[config.mk]
export PLATFORM = ihp-sg13g2
export DESIGN_NAME = tx_fc_arbiter
export DESIGN_NICKNAME = d
export VERILOG_FILES = /design/src/rtl/tx_fc_arbiter.sv
export SDC_FILE = /design/constraint.sdc
export NUM_CORES = 1
export LEC_CHECK = 0
export ABC_CLOCK_PERIOD_IN_PS = 4200
export BUFFER_PORTS_ARGS = -buffer_cell sg13g2_buf_2
export CAP_MARGIN = 20
export CORE_MARGIN = 25
export CORE_UTILIZATION = 55
export CTS_CLUSTER_DIAMETER = 60
export DETAILED_ROUTE_END_ITERATION = 6
export HOLD_SLACK_MARGIN = 0.08
export PLACE_DENSITY = 0.85
export REMOVE_ABC_BUFFERS = 1
export SLEW_MARGIN = 15
export SYNTH_ARGS = -nofsm -noshare
export SYNTH_HDL_FRONTEND = slang
export SYNTH_SLANG_ARGS = --single-unit
[constraint.sdc]
create_clock -name clk -period 4.2 [get_ports clk]
set_clock_uncertainty 0.15 [all_clocks]
set_input_delay 0.42 -clock clk [delete_from_list [all_inputs] [get_ports clk]]
set_output_delay 0.42 -clock clk [all_outputs]
set_load 0.02 [all_outputs]
[src/rtl/tx_fc_arbiter.sv]
// tx_fc_arbiter: credit-aware arbiter choosing among Posted, Non-Posted and
// Completion TLP sources. A source can win only when it has enough header and
// data credits. Each win sends one consume pulse to flow control, and the grant
// is held until the datapath signals xfer_done.
// Optional build macro: TX_ARB_P_STRICT_PRIORITY_EN. When it is defined, an
// eligible Posted source always wins. Otherwise all three sources share one
// round-robin.
module tx_fc_arbiter #(
  parameter int FC_HDR_WIDTH  = 12,
  parameter int FC_DATA_WIDTH = 16
) (
  input  logic                          clk,
  input  logic                          arst,
  input  logic [2:0]                    req_valid,
  input  logic [2:0]                    req_has_data,
  input  logic [2:0][9:0]               req_len,
  input  logic [2:0][FC_HDR_WIDTH-1:0]  hdr_avail,
  input  logic [2:0][FC_DATA_WIDTH-1:0] data_avail,
  input  logic                          xfer_done,
  output logic [2:0]                    grant,
  output logic                          fc_consume_valid,
  output logic [1:0]                    fc_consume_type,
  output logic [8:0]                    fc_consume_data,
  output logic                          busy
);

  // Credit comparison width: wide enough for both the credit count and the 9-bit need.
  localparam int CMPW = (FC_DATA_WIDTH > 9) ? FC_DATA_WIDTH : 9;

  typedef enum logic {IDLE, BUSY} state_t;

  state_t     state_reg, state_next;
  logic [2:0] grant_reg, grant_next;
  logic       busy_reg, busy_next;
  logic       cv_reg, cv_next;
  logic [1:0] ctype_reg, ctype_next;
  logic [8:0] cdata_reg, cdata_next;
  logic [1:0] rr_reg, rr_next;
  logic [1:0] winner_reg, winner_next;

  logic [2:0]      eligible;
  logic [2:0][8:0] need;
  logic [2:0]      cand;
  logic            pick_valid;
  logic [1:0]      pick_idx;

  // Compute each source's data-credit need and eligibility. A length of 0 means 1024 DW.
  generate
    for (genvar gi = 0; gi < 3; gi++) begin : g_src
      logic [10:0] len_ext;
      logic [10:0] len_round;
      assign len_ext   = (req_len[gi] == 10'd0) ? 11'd1024 : {1'b0, req_len[gi]};
      assign len_round = len_ext + 11'd3;
      assign need[gi]  = req_has_data[gi] ? len_round[10:2] : 9'd0;
      assign eligible[gi] = req_valid[gi] && (hdr_avail[gi] != '0) &&
                            (CMPW'(data_avail[gi]) >= CMPW'(need[gi]));
    end
  endgenerate

  // Select the winner: the first candidate found when scanning from rr, with wrap-around.
  always_comb begin
    cand       = eligible;
`ifdef TX_ARB_P_STRICT_PRIORITY_EN
    // An eligible P source takes the slot. Otherwise NP and CPL share the round-robin.
    if (eligible[0]) cand = 3'b001;
    else             cand = eligible & 3'b110;
`endif
    pick_valid = |cand;
    pick_idx   = 2'd0;
    for (int k = 2; k >= 0; k--) begin
      // Scan in reverse so the entry closest to rr is written last.
      if (cand[(int'(rr_reg) + k) % 3]) pick_idx = 2'((int'(rr_reg) + k) % 3);
    end
  end

  // Next-state and registered-output logic. The consume fields default to zero
  // every cycle, so the consume pulse lasts exactly one cycle.
  always_comb begin
    state_next  = state_reg;
    grant_next  = grant_reg;
    busy_next   = busy_reg;
    cv_next     = 1'b0;
    ctype_next  = 2'd0;
    cdata_next  = 9'd0;
    rr_next     = rr_reg;
    winner_next = winner_reg;
    case (state_reg)
      IDLE: begin
        grant_next = 3'b000;
        busy_next  = 1'b0;
        if (pick_valid) begin
          grant_next  = 3'b001 << pick_idx;
          busy_next   = 1'b1;
          cv_next     = 1'b1;
          ctype_next  = pick_idx;
          cdata_next  = need[pick_idx];
          winner_next = pick_idx;
          state_next  = BUSY;
        end
      end
      BUSY: begin
        if (xfer_done) begin
          grant_next = 3'b000;
          busy_next  = 1'b0;
          state_next = IDLE;
`ifdef TX_ARB_P_STRICT_PRIORITY_EN
          if (winner_reg != 2'd0)
            rr_next = (winner_reg == 2'd2) ? 2'd0 : winner_reg + 2'd1;
`else
          rr_next = (winner_reg == 2'd2) ? 2'd0 : winner_reg + 2'd1;
`endif
        end
      end
      default: state_next = IDLE;
    endcase
  end

  // State register with asynchronous reset. Reset drops any outstanding grant
  // and does not replay the consume pulse.
  always_ff @(posedge clk or posedge arst) begin
    if (arst) begin
      state_reg  <= IDLE;
      grant_reg  <= 3'b000;
      busy_reg   <= 1'b0;
      cv_reg     <= 1'b0;
      ctype_reg  <= 2'd0;
      cdata_reg  <= 9'd0;
      rr_reg     <= 2'd0;
      winner_reg <= 2'd0;
    end else begin
      state_reg  <= state_next;
      grant_reg  <= grant_next;
      busy_reg   <= busy_next;
      cv_reg     <= cv_next;
      ctype_reg  <= ctype_next;
      cdata_reg  <= cdata_next;
      rr_reg     <= rr_next;
      winner_reg <= winner_next;
    end
  end

  assign grant            = grant_reg;
  assign busy             = busy_reg;
  assign fc_consume_valid = cv_reg;
  assign fc_consume_type  = ctype_reg;
  assign fc_consume_data  = cdata_reg;

endmodule

==> results of run 1 <==
worst max path at each step:
stage                                    end  depth (start not counted)
after detailed placement  fc_consume_data[3]                         14
final                     fc_consume_data[3]                         14
after global placement    fc_consume_data[2]                         14
after CTS                 fc_consume_data[3]                         14
after global routing      fc_consume_data[3]                         14
after floorplan           fc_consume_data[1]                         10
placed cells by master (no fill, tap or decap), types with 4 or more instances in the layout:
cell type	count
nand2_1	26
or2_1	6
nor4_2	5
nand2b_1	23
xor2_1	8
nor2_1	27
dfrbpq_1	21
nor4_1	18
buf_4	5
mux2_1	4
nor2b_1	13
buf_1	10
inv_1	32
or3_1	9
nand3_1	16
xnor2_1	14
o21ai_1	33
nand3b_1	10
a21oi_1	16
a221oi_1	11
buf_2	138
nor3_1	22
a21o_1	22
and2_1	11
nand4_1	11
a22oi_1	7
kinds of logic after synthesis:
group | synth area share (%)
and+or+nand+nor | 41.6
AOI/OAI and AO/OA | 19.9
buffers and inverters | 9.06
xor gates and xnor gates | 6.62
DFF | 21.3
muxes | 1.50
metal layers:
| layer | vias to the layer above | routed length, um | global-route usage [%] |
|---|---|---|---|
| Metal1 | 1681 | - | - |
| Metal2 | 1409 | 7100 | 21.9 |
| Metal3 | 73 | 6060 | 14.1 |
| Metal4 | 0 | 345 | 0 |
| Metal5 | - | 0 | 0 |
per-stage QoR:
step	hold slack [ns]	utilization [%]	setup slack, ns
6_report	0.163	70.5	1.59
5_1_grt	0.177	70.5	1.38
4_1_cts	0.165	70.5	1.63
3_3_place_gp	0.149	69.5	1.62
2_1_floorplan	0.122	-	1.49
3_5_place_dp	0.153	69.5	1.42
layout make-up:
| class | instances | area share, % |
|---|---|---|
| multi-input combinational | 322 | 56.4 |
| clock inverter | 3 | 0.274 |
| timing repair buffer | 148 | 22.2 |
| inverter | 29 | 2.65 |
| clock buffer | 5 | 1.22 |
| sequential | 21 | 17.3 |
power groups by stage:
stage | Clock [W] | Sequential [W] | Combinational [W]
2_1_floorplan | 0 | 0.000411 | 0.000150
3_3_place_gp | 0 | 0.000394 | 0.000290
3_5_place_dp | 0 | 0.000396 | 0.000298
4_1_cts | 0.0000903 | 0.000392 | 0.000300
5_1_grt | 0.0000978 | 0.000398 | 0.000335
6_report | 0.0000886 | 0.000392 | 0.000300
==> metrics.md, run 1 <==
| Metric | Value |
|---|---|
| Outcome | finished clean |
| Max_slew headroom | 84.6% |
| Pleak | 184 nW |
| Antenna viol nets, final | 0 |
| Hpwl dp | 12000 um |
| Minimum clock period | 2.61 ns |
| Number of cells on the worst hold path | 1 |
| Clock power frac | 11.3% |
| Seq/Total Area, Yosys | 21.3% |
| Most frequent CP cell | buf_1 |
| Pre-antenna DRT Iters | 4 |
| Final hold violation count | 0 |
| Largest net degree at the start of global routing | 9 |
| Share of cells above drive strength 1 | 29.0% |
| Most numerous cell in the Yosys netlist | o21ai_1 |
| CTS tree | built |
| Initial antenna violation count | 0 |
| FF-to-FF End | fc_consume_data[3] |
| Commonest register cell after synthesis | dfrbpq_1 |
| Max Clock Freq | 382 MHz |
| Syn avg cell area | 12.1 um^2 |
| FILL cells | 456 |
| Post-Place Cells | 520 |
| R2R cell count | 8 |
| WL per Instance | 25.6 um |
| Post-route setup TNS | 0 ns |
| Area contributors post-synth | dfrbpq_1, o21ai_1, a21o_1 |
| Most common library cells after synthesis | o21ai_1, inv_1, nor2_1 |
| DIE AREA | 20600 um^2 |
| Vias/cell | 5.99 |
| Tot Pwr | 0.000781 W |
| Gr ovfl total | 0 |
| Tapcell Cnt | 0 |
| R2r startpoint | rr_reg[1] |
| Share of the synthesized area in the top cell type | 21.3% |
| Fin cells | 528 |
| Max H-tree Level | 2 |
| Final setup viols | 0 |
| Max-fanout violation count | 0 |
| PostCTS Resize Cnt | 0 |
| CP Class | input port to register |
| Dpl cell area | 5870 um^2 |
| WP buf/inv | 4 |
| Clock Latency Late Sink | 0.19 ns |
| DR iter-0 viols | 203 |
| Sw Share | 30.4% |
| Final nets | 650 |
| Crit-path slowest cell | a221oi_1 |
| Internal | 0.000544 W |
| CTS Buffer Depth | 2 |
| Post-route DRC | 0 |
| ANT cells | 0 |
| Worst setup startpoint | req_len[11] |
| Sequential Power Share | 50.2% |
| Worst Path Max Fanout | 8 |
| Hold EP | grant[1] |
| Sequential Area | 1030 um^2 |
| Mapped Area | 4820 um^2 |
| Critical Path Max Stage Delay | 0.35 ns |
| Logic pwr share | 38.5% |
| I/O Buffers | 138 |
| Synthesis warning total | 1 |
| Postcts setup bufs | 0 |
| Vias in the first global route | 3259 |
| PwrDens | 131 nW/um^2 |
| Period utilization | 62.3% |
| Worst-path clk slew | 0.04 ns |
| Family with the most delay on the worst path | compound AO/OA/AOI/OAI gates |
| Footprint of the multi-input gates | 3360 um^2 |
| Largest register FFs | 9 |
| Area growth syn-to-layout | 23.5% |
| Initial Utilization | 57.1% |
| Worst Tran Pin Value | 0.386 ns |
| Crit path cell chain | buf_2 > o21ai_1 > buf_1 > nor3_1 > nor2b_1 > or3_1 > o21ai_1 > nand3_1 > a221oi_1 > a22oi_1 > buf_1 > buf_1 > nand4_1 > nand3_1 |
| Max VDD drop | 1700 uV |
| Post-Route WL | 13500 um |
| Hold crit path type | register to register |
| I/O pin count | 139 |
| Total CTS buffers | 5 |
| WP data required | 4.11 ns |
| Gpl congestion | 0.634 |
| Hold wc startpoint | grant[1] |
| CP arrival | 2.52 ns |
| R2R Setup Slk | 2.69 ns |
| Crit end category | register |
| Total GRT Usage | 8.79% |
| FP Rows | 24 |
| # hold bufs at CTS | 0 |
| Fin area | 5960 um^2 |
| Die Height | 144 um |
| Startpoint types | input port |
| Cell taking the most area after synthesis | dfrbpq_1 |
| # clock sinks | 21 |
| Chip width | 144 um |
| RSZ-0062 raised after global routing | false |
| First-pass GRT wire length | 20500 um |
| Total vias in the final route | 3163 |
| MaxCap Viol Count | 0 |
| NetSw | 0.000237 W |
| Core box area | 8450 um^2 |
| Post-synth cell types | 33 |
| Syn Inst Count | 400 |
| Count of pins over their slew limit | 0 |
| Register bit count reported by yosys | 21 |
| Root buffer selected by CTS | buf_4 |
Power figures use the tool's default switching activity.
==> inputs of run 2 (changes only) <==
ABC_AREA = 1   (was unset)
ABC_CLOCK_PERIOD_IN_PS = 2700   (was 4200)
CORE_UTILIZATION = 49   (was 55)
PLACE_DENSITY = 0.79   (was 0.85)
clock period = 2.7 ns   (was 4.2 ns; I/O delays follow)
==> run 2 against run 1 <==
  * Sequential share of layout area is 1.3 points higher
  * Global-route usage is 0.58 points lower
  * Cell count up 4.2%
  * Non-clock buffer count fell by 4
  * Register-to-register slack lost 1.3 ns
  * Sequential cell count stayed put
  * Critical endpoint is now fc_consume_data[7]
  * Largest cell class unchanged
==> metrics.md, run 2 <==
| Metric | Value |
|---|---|
| Outcome | finished clean |
| Mapped Area | 4220 um^2 |
| Total vias in the final route | 2942 |
| Hpwl dp | 11100 um |
| Fin cells | 550 |
| PostCTS Resize Cnt | 0 |
| Total CTS buffers | 5 |
| RSZ-0062 raised after global routing | false |
| CTS tree | built |
| WL Metal3 | 5020 um |
| Most frequent cells in the layout | buf_2, nand2_1, inv_1 |
| Seq/Total Area, Yosys | 24.4% |
| Max VDD drop | 3700 uV |
| CTS Buffer Depth | 2 |
| Vias/cell | 5.35 |
| Number of cells on the worst hold path | 2 |
| Commonest register cell after synthesis | dfrbpq_1 |
| I/O pin count | 139 |
| # clock sinks | 21 |
| Share of the synthesized area in the top cell type | 24.4% |
| WL per Instance | 22.4 um |
| FP Rows | 24 |
| Minimum clock period | 2.21 ns |
| Post-layout util | 66.3% |
| Vias in the first global route | 2952 |
| Antenna viol nets, final | 0 |
| Max_slew headroom | 90.8% |
| Share of cells above drive strength 1 | 35.8% |
| Worst Tran Pin Value | 0.231 ns |
| Post-route setup TNS | 0 ns |
| Total GRT Usage | 8.21% |
| Chip width | 143 um |
| MaxCap Viol Count | 0 |
| Final hold violation count | 0 |
| R2R cell count | 9 |
| Wire length on Metal2 | 7040 um |
| ANT cells | 0 |
| PwrDens | 213 nW/um^2 |
| Postcts setup bufs | 0 |
| Max H-tree Level | 2 |
| Most numerous cell in the Yosys netlist | nand2_1 |
| Gpl congestion | 0.616 |
| DIE AREA | 20400 um^2 |
| R2R Setup Slk | 1.37 ns |
| DR WL Metal4 | 256 um |
| Worst Setup Slack, final | 0.487 ns |
| Gr ovfl total | 0 |
| Crit end category | register |
| Post-route DRC | 0 |
| Die Height | 143 um |
| Startpoint types | input port |
| Post-Route WL | 12300 um |
| Initial Utilization | 50.5% |
| Register bit count reported by yosys | 21 |
| Largest net degree at the start of global routing | 9 |
| Post-synth cell types | 26 |
| CP Class | input port to register |
| Post-Place Cells | 542 |
| First-pass GRT wire length | 18600 um |
| Most common library cells after synthesis | nand2_1, inv_1, nor2_1 |
| Leading cell type in the layout, fill and taps excluded | buf_2 |
| Max-fanout violation count | 0 |
| WP data required | 2.61 ns |
| I/O Buffers | 138 |
| Worst Path Max Fanout | 8 |
| Period utilization | 82.0% |
| Pre-antenna DRT Iters | 4 |
| Root buffer selected by CTS | buf_4 |
| Syn Inst Count | 401 |
| Syn avg cell area | 10.5 um^2 |
| Final nets | 672 |
| Max Clock Freq | 452 MHz |
| Area contributors post-synth | dfrbpq_1, nand2_1, nor2_1 |
| Worst slack at placement | 0.294 ns |
| Clock Latency Late Sink | 0.19 ns |
| Hold crit path type | register to register |
| Count of pins over their slew limit | 0 |
| Synthesis warning total | 1 |
| Initial antenna violation count | 0 |
| Tot Pwr | 0.00118 W |
| # hold bufs at CTS | 0 |
| Core box area | 8360 um^2 |
| DR iter-0 viols | 166 |
| Tapcell Cnt | 0 |
| Pleak | 198 nW |
| Cell taking the most area after synthesis | dfrbpq_1 |
| Worst-path clk slew | 0.04 ns |
| Final setup viols | 0 |
| Top routing layer used | Metal4 |
| CP arrival | 2.13 ns |
| Area growth syn-to-layout | 31.3% |
| Largest register FFs | 9 |
## run 2: changes by cell type after synthesis, sizes merged, moves of 18 or more
cell   delta
nand2    +79
inv      +38
nor2     +35
buf      -25
a21o     -22
o21ai    -18
## run 2: cell type report
cell class,count,area [um^2]
fillers,503,2820
multi-input cells,310,2740
repair buffers,144,1300
flip-flops and latches,21,1030
inverters,67,392
clock buffers,5,72.6
clock inverters,3,16.3
## run 2: critical path: stages
cell,delay (ns)
buf_2,0.07
inv_4,0.03
nor3_2,0.15
nand3_1,0.20
nand2_1,0.07
nand2_1,0.05
nor2_1,0.14
a21oi_1,0.10
nand2_1,0.06
nand2_1,0.05
nand2_1,0.04
nand2_1,0.05
nand2_1,0.04
nand2_2,0.07
nand2_2,0.04
nor2_1,0.05
nor2_2,0.11
nand2_2,0.16
buf_1,0.18
nand2b_2,0.06
a21oi_1,0.07
nor2_1,0.07
## run 2: routing by layer
metal,GRT usage (%),vias up
Metal1,-,1594
Metal2,22.0,1295
Metal3,11.9,53
Metal4,0.139,0
Metal5,0,-
## run 2: path summary, 6_finish.rpt
path,startpoint,to
min in group asynchronous,arst,grant[1]
worst max-delay path,req_len[2],fc_consume_data[7]
worst max register to register,rr_reg[1],fc_consume_data[6]
max in group asynchronous,arst,grant[0]
worst min register to register,grant[2],grant[2]
worst min-delay path,grant[2],grant[2]
## run 2: cells by family (layout without fill, tap and decap cells)
kind of cell    count (synthesis)  in the layout  synth area share (%)
buf+inv                        70            219                  10.7
compound gates                 44             44                  10.3
flops                          21             21                  24.4
simple gates                  266            266                  54.6
## run 2: power by group
group          switching, W  internal [W]  total (W)
Combinational      0.000269      0.000178   0.000447
Clock             0.0000708     0.0000715   0.000142
Sequential        0.0000284      0.000565   0.000594
## run 2: metrics by stage
stage / hold slack, ns / area (um^2)
3_3_place_gp: 0.141 / 5450
2_1_floorplan: 0.122 / 4160
6_report: 0.151 / 5540
5_1_grt: 0.177 / 5540
4_1_cts: 0.158 / 5540
3_5_place_dp: 0.144 / 5450
==> inputs of run 3 (changes only) <==
ABC_AREA = 0   (was 1)
ABC_CLOCK_PERIOD_IN_PS = 2020   (was 2700)
CORE_UTILIZATION = 46   (was 49)
PLACE_DENSITY = 0.75   (was 0.79)
clock period = 2.02 ns   (was 2.7 ns; I/O delays follow)
==> run 3 against run 2 <==
  * Combinational power up 63%
  * Wire length up 23%
  * Critical path depth down 8
  * Worst hold slack worse by 0.048 ns
  * Die area up 14%
  * Setup slack worse by 0.39 ns
  * Core utilization up 0.21 points
  * Sequential share of layout area down 3.1 points
  * Critical endpoint is now fc_consume_data[1]
  * Largest power group unchanged
==> metrics.md, run 3 (synthesized netlist as in run 1, its figures left out) <==
| Metric | Value |
|---|---|
| Outcome | finished clean |
| Chip width | 152 um |
| Leading cell type in the layout, fill and taps excluded | buf_2 |
| Area growth syn-to-layout | 37.9% |
| # hold bufs at CTS | 0 |
| Crit-path slowest cell | o21ai_1 |
| Worst Tran Pin Value | 0.250 ns |
| Max VDD drop | 8400 uV |
| I/O pin count | 139 |
| Startpoint types | input port |
| CP Class | input port to register |
| Largest net degree at the start of global routing | 9 |
| Crit end category | register |
| Initial Utilization | 48.2% |
| DR WL Metal4 | 467 um |
| Logic pwr share | 42.1% |
| Tot Pwr | 0.00173 W |
| Hold EP | rr_reg[1] |
| Sequential Power Share | 47.0% |
| Final setup viols | 0 |
| Wire length on Metal2 | 7820 um |
| Footprint of the multi-input gates | 3410 um^2 |
| WL Metal3 | 6910 um |
| Critical Path Max Stage Delay | 0.19 ns |
| Crit path cell chain | buf_2 > o21ai_1 > buf_2 > or4_1 > buf_1 > nor2_1 > nor3_1 > and4_1 > o21ai_1 > and2_1 > a22oi_1 > buf_2 > mux2_1 > a21o_1 |
| Total GRT Usage | 8.47% |
| Dpl cell area | 6400 um^2 |
| Clock Latency Late Sink | 0.19 ns |
| PwrDens | 260 nW/um^2 |
| Vias/cell | 5.74 |
| ANT cells | 0 |
| FP Rows | 26 |
| Gr ovfl total | 0 |
| Max-fanout violation count | 0 |
| FILL cells | 576 |
| DR iter-0 viols | 200 |
| Max_slew headroom | 90.0% |
| NetSw | 0.000533 W |
| Antenna viol nets, final | 0 |
| Post-Route WL | 15200 um |
| Internal | 0.00120 W |
| Hold wc startpoint | xfer_done |
| WP buf/inv | 4 |
| First-pass GRT wire length | 23000 um |
| Gpl congestion | 0.632 |
| Number of cells on the worst hold path | 3 |
| Fin area | 6650 um^2 |
| Root buffer selected by CTS | buf_4 |
| Worst Path Max Fanout | 8 |
| Final nets | 727 |
| Max H-tree Level | 2 |
| Clock power frac | 10.8% |
| Vias in the first global route | 3534 |
| Total CTS buffers | 5 |
| Worst Setup Slack, final | 0.0932 ns |
| Largest register FFs | 9 |
| Initial antenna violation count | 0 |
| Count of pins over their slew limit | 0 |
| Minimum clock period | 1.93 ns |
| Final hold violation count | 0 |
| Most frequent CP cell | buf_2 |
| Worst-path clk slew | 0.04 ns |
| Period utilization | 95.4% |
| R2r startpoint | rr_reg[1] |
| Cell depth of the worst setup path | 14 |
| Family with the most delay on the worst path | simple AND/OR/NAND/NOR gates |
| Core box area | 10000 um^2 |
| Sw Share | 30.8% |
| Tapcell Cnt | 0 |
| CTS tree | built |
| MaxCap Viol Count | 0 |
| Most frequent cells in the layout | buf_2, buf_1, o21ai_1 |
| DIE AREA | 23200 um^2 |
| Hold crit path type | input port to register |
| CTS Buffer Depth | 2 |
| I/O Buffers | 138 |
| Hpwl dp | 13300 um |
| WL per Instance | 25.1 um |
| FF-to-FF End | fc_consume_data[1] |
| CP arrival | 1.85 ns |
| Worst slack at placement | -0.188 ns |
| Share of cells above drive strength 1 | 29.3% |
| Total vias in the final route | 3470 |
| Max Clock Freq | 519 MHz |
| Pre-antenna DRT Iters | 5 |
| Pleak | 241 nW |
| R2R cell count | 7 |
| Post-route DRC | 0 |
| WP data required | 1.94 ns |
| Die Height | 152 um |
| # clock sinks | 21 |
| R2R Setup Slk | 0.73 ns |
| Sequential Area | 1030 um^2 |
## run 3: worst min-delay path, stage by stage
cell and delay (ns):
buf_2 0.06, nand2_1 0.07, o21ai_1 0.07
## run 3: worst max-delay path by stage
stage	startpoint	end	slack, ns
detailed placement	req_len[1]	winner_reg[0]	-0.19
global placement	req_len[1]	winner_reg[0]	-0.21
finish	req_len[20]	fc_consume_data[1]	0.09
floorplan	req_len[11]	fc_consume_data[1]	-0.48
global route	req_len[15]	grant[2]	-0.01
CTS	req_len[3]	winner_reg[0]	0.01
## run 3: routing by layer
| layer | vias up | track usage (%) | part of all wire, % |
|---|---|---|---|
| Metal1 | 1837 | - | - |
| Metal2 | 1534 | 20.9 | 51 |
| Metal3 | 99 | 13.8 | 45 |
| Metal4 | 0 | 0 | 3.1 |
| Metal5 | - | 0 | 0 |
## run 3: cell type report
cell class | count | area share (%)
Timing Repair Buffer | 225 | 29.6
Sequential cell | 21 | 15.5
Inverter | 29 | 2.40
Clock buffer | 5 | 1.09
Clock inverter | 3 | 0.245
Multi-Input combinational cell | 322 | 51.2
## run 3: stage by stage
stage	cells	hold slack, ns	utilization, %	setup TNS (ns)
floorplan	372	0.122	-	-5.18
global placement	586	0.148	64.0	-2.38
detailed placement	586	0.160	64.0	-2.26
CTS	594	0.104	64.8	0
global route	605	0.121	66.5	-0.0570
finish	605	0.103	66.5	0
## run 3: timing repair
action	4_1_cts	5_1_grt
setup buffers	0	11
gates resized for setup	0	14
endpoints found under the hold margin	0	0
setup endpoints to repair	0	18
## run 3: power groups by stage
stage	clock (W)	sequential, W	combinational (W)
final	0.000188	0.000814	0.000729
after global routing	0.000202	0.000829	0.000801
after CTS	0.000188	0.000816	0.000702
after detailed placement	0	0.000823	0.000697
after global placement	0	0.000818	0.000673
after floorplan	0	0.000854	0.000311
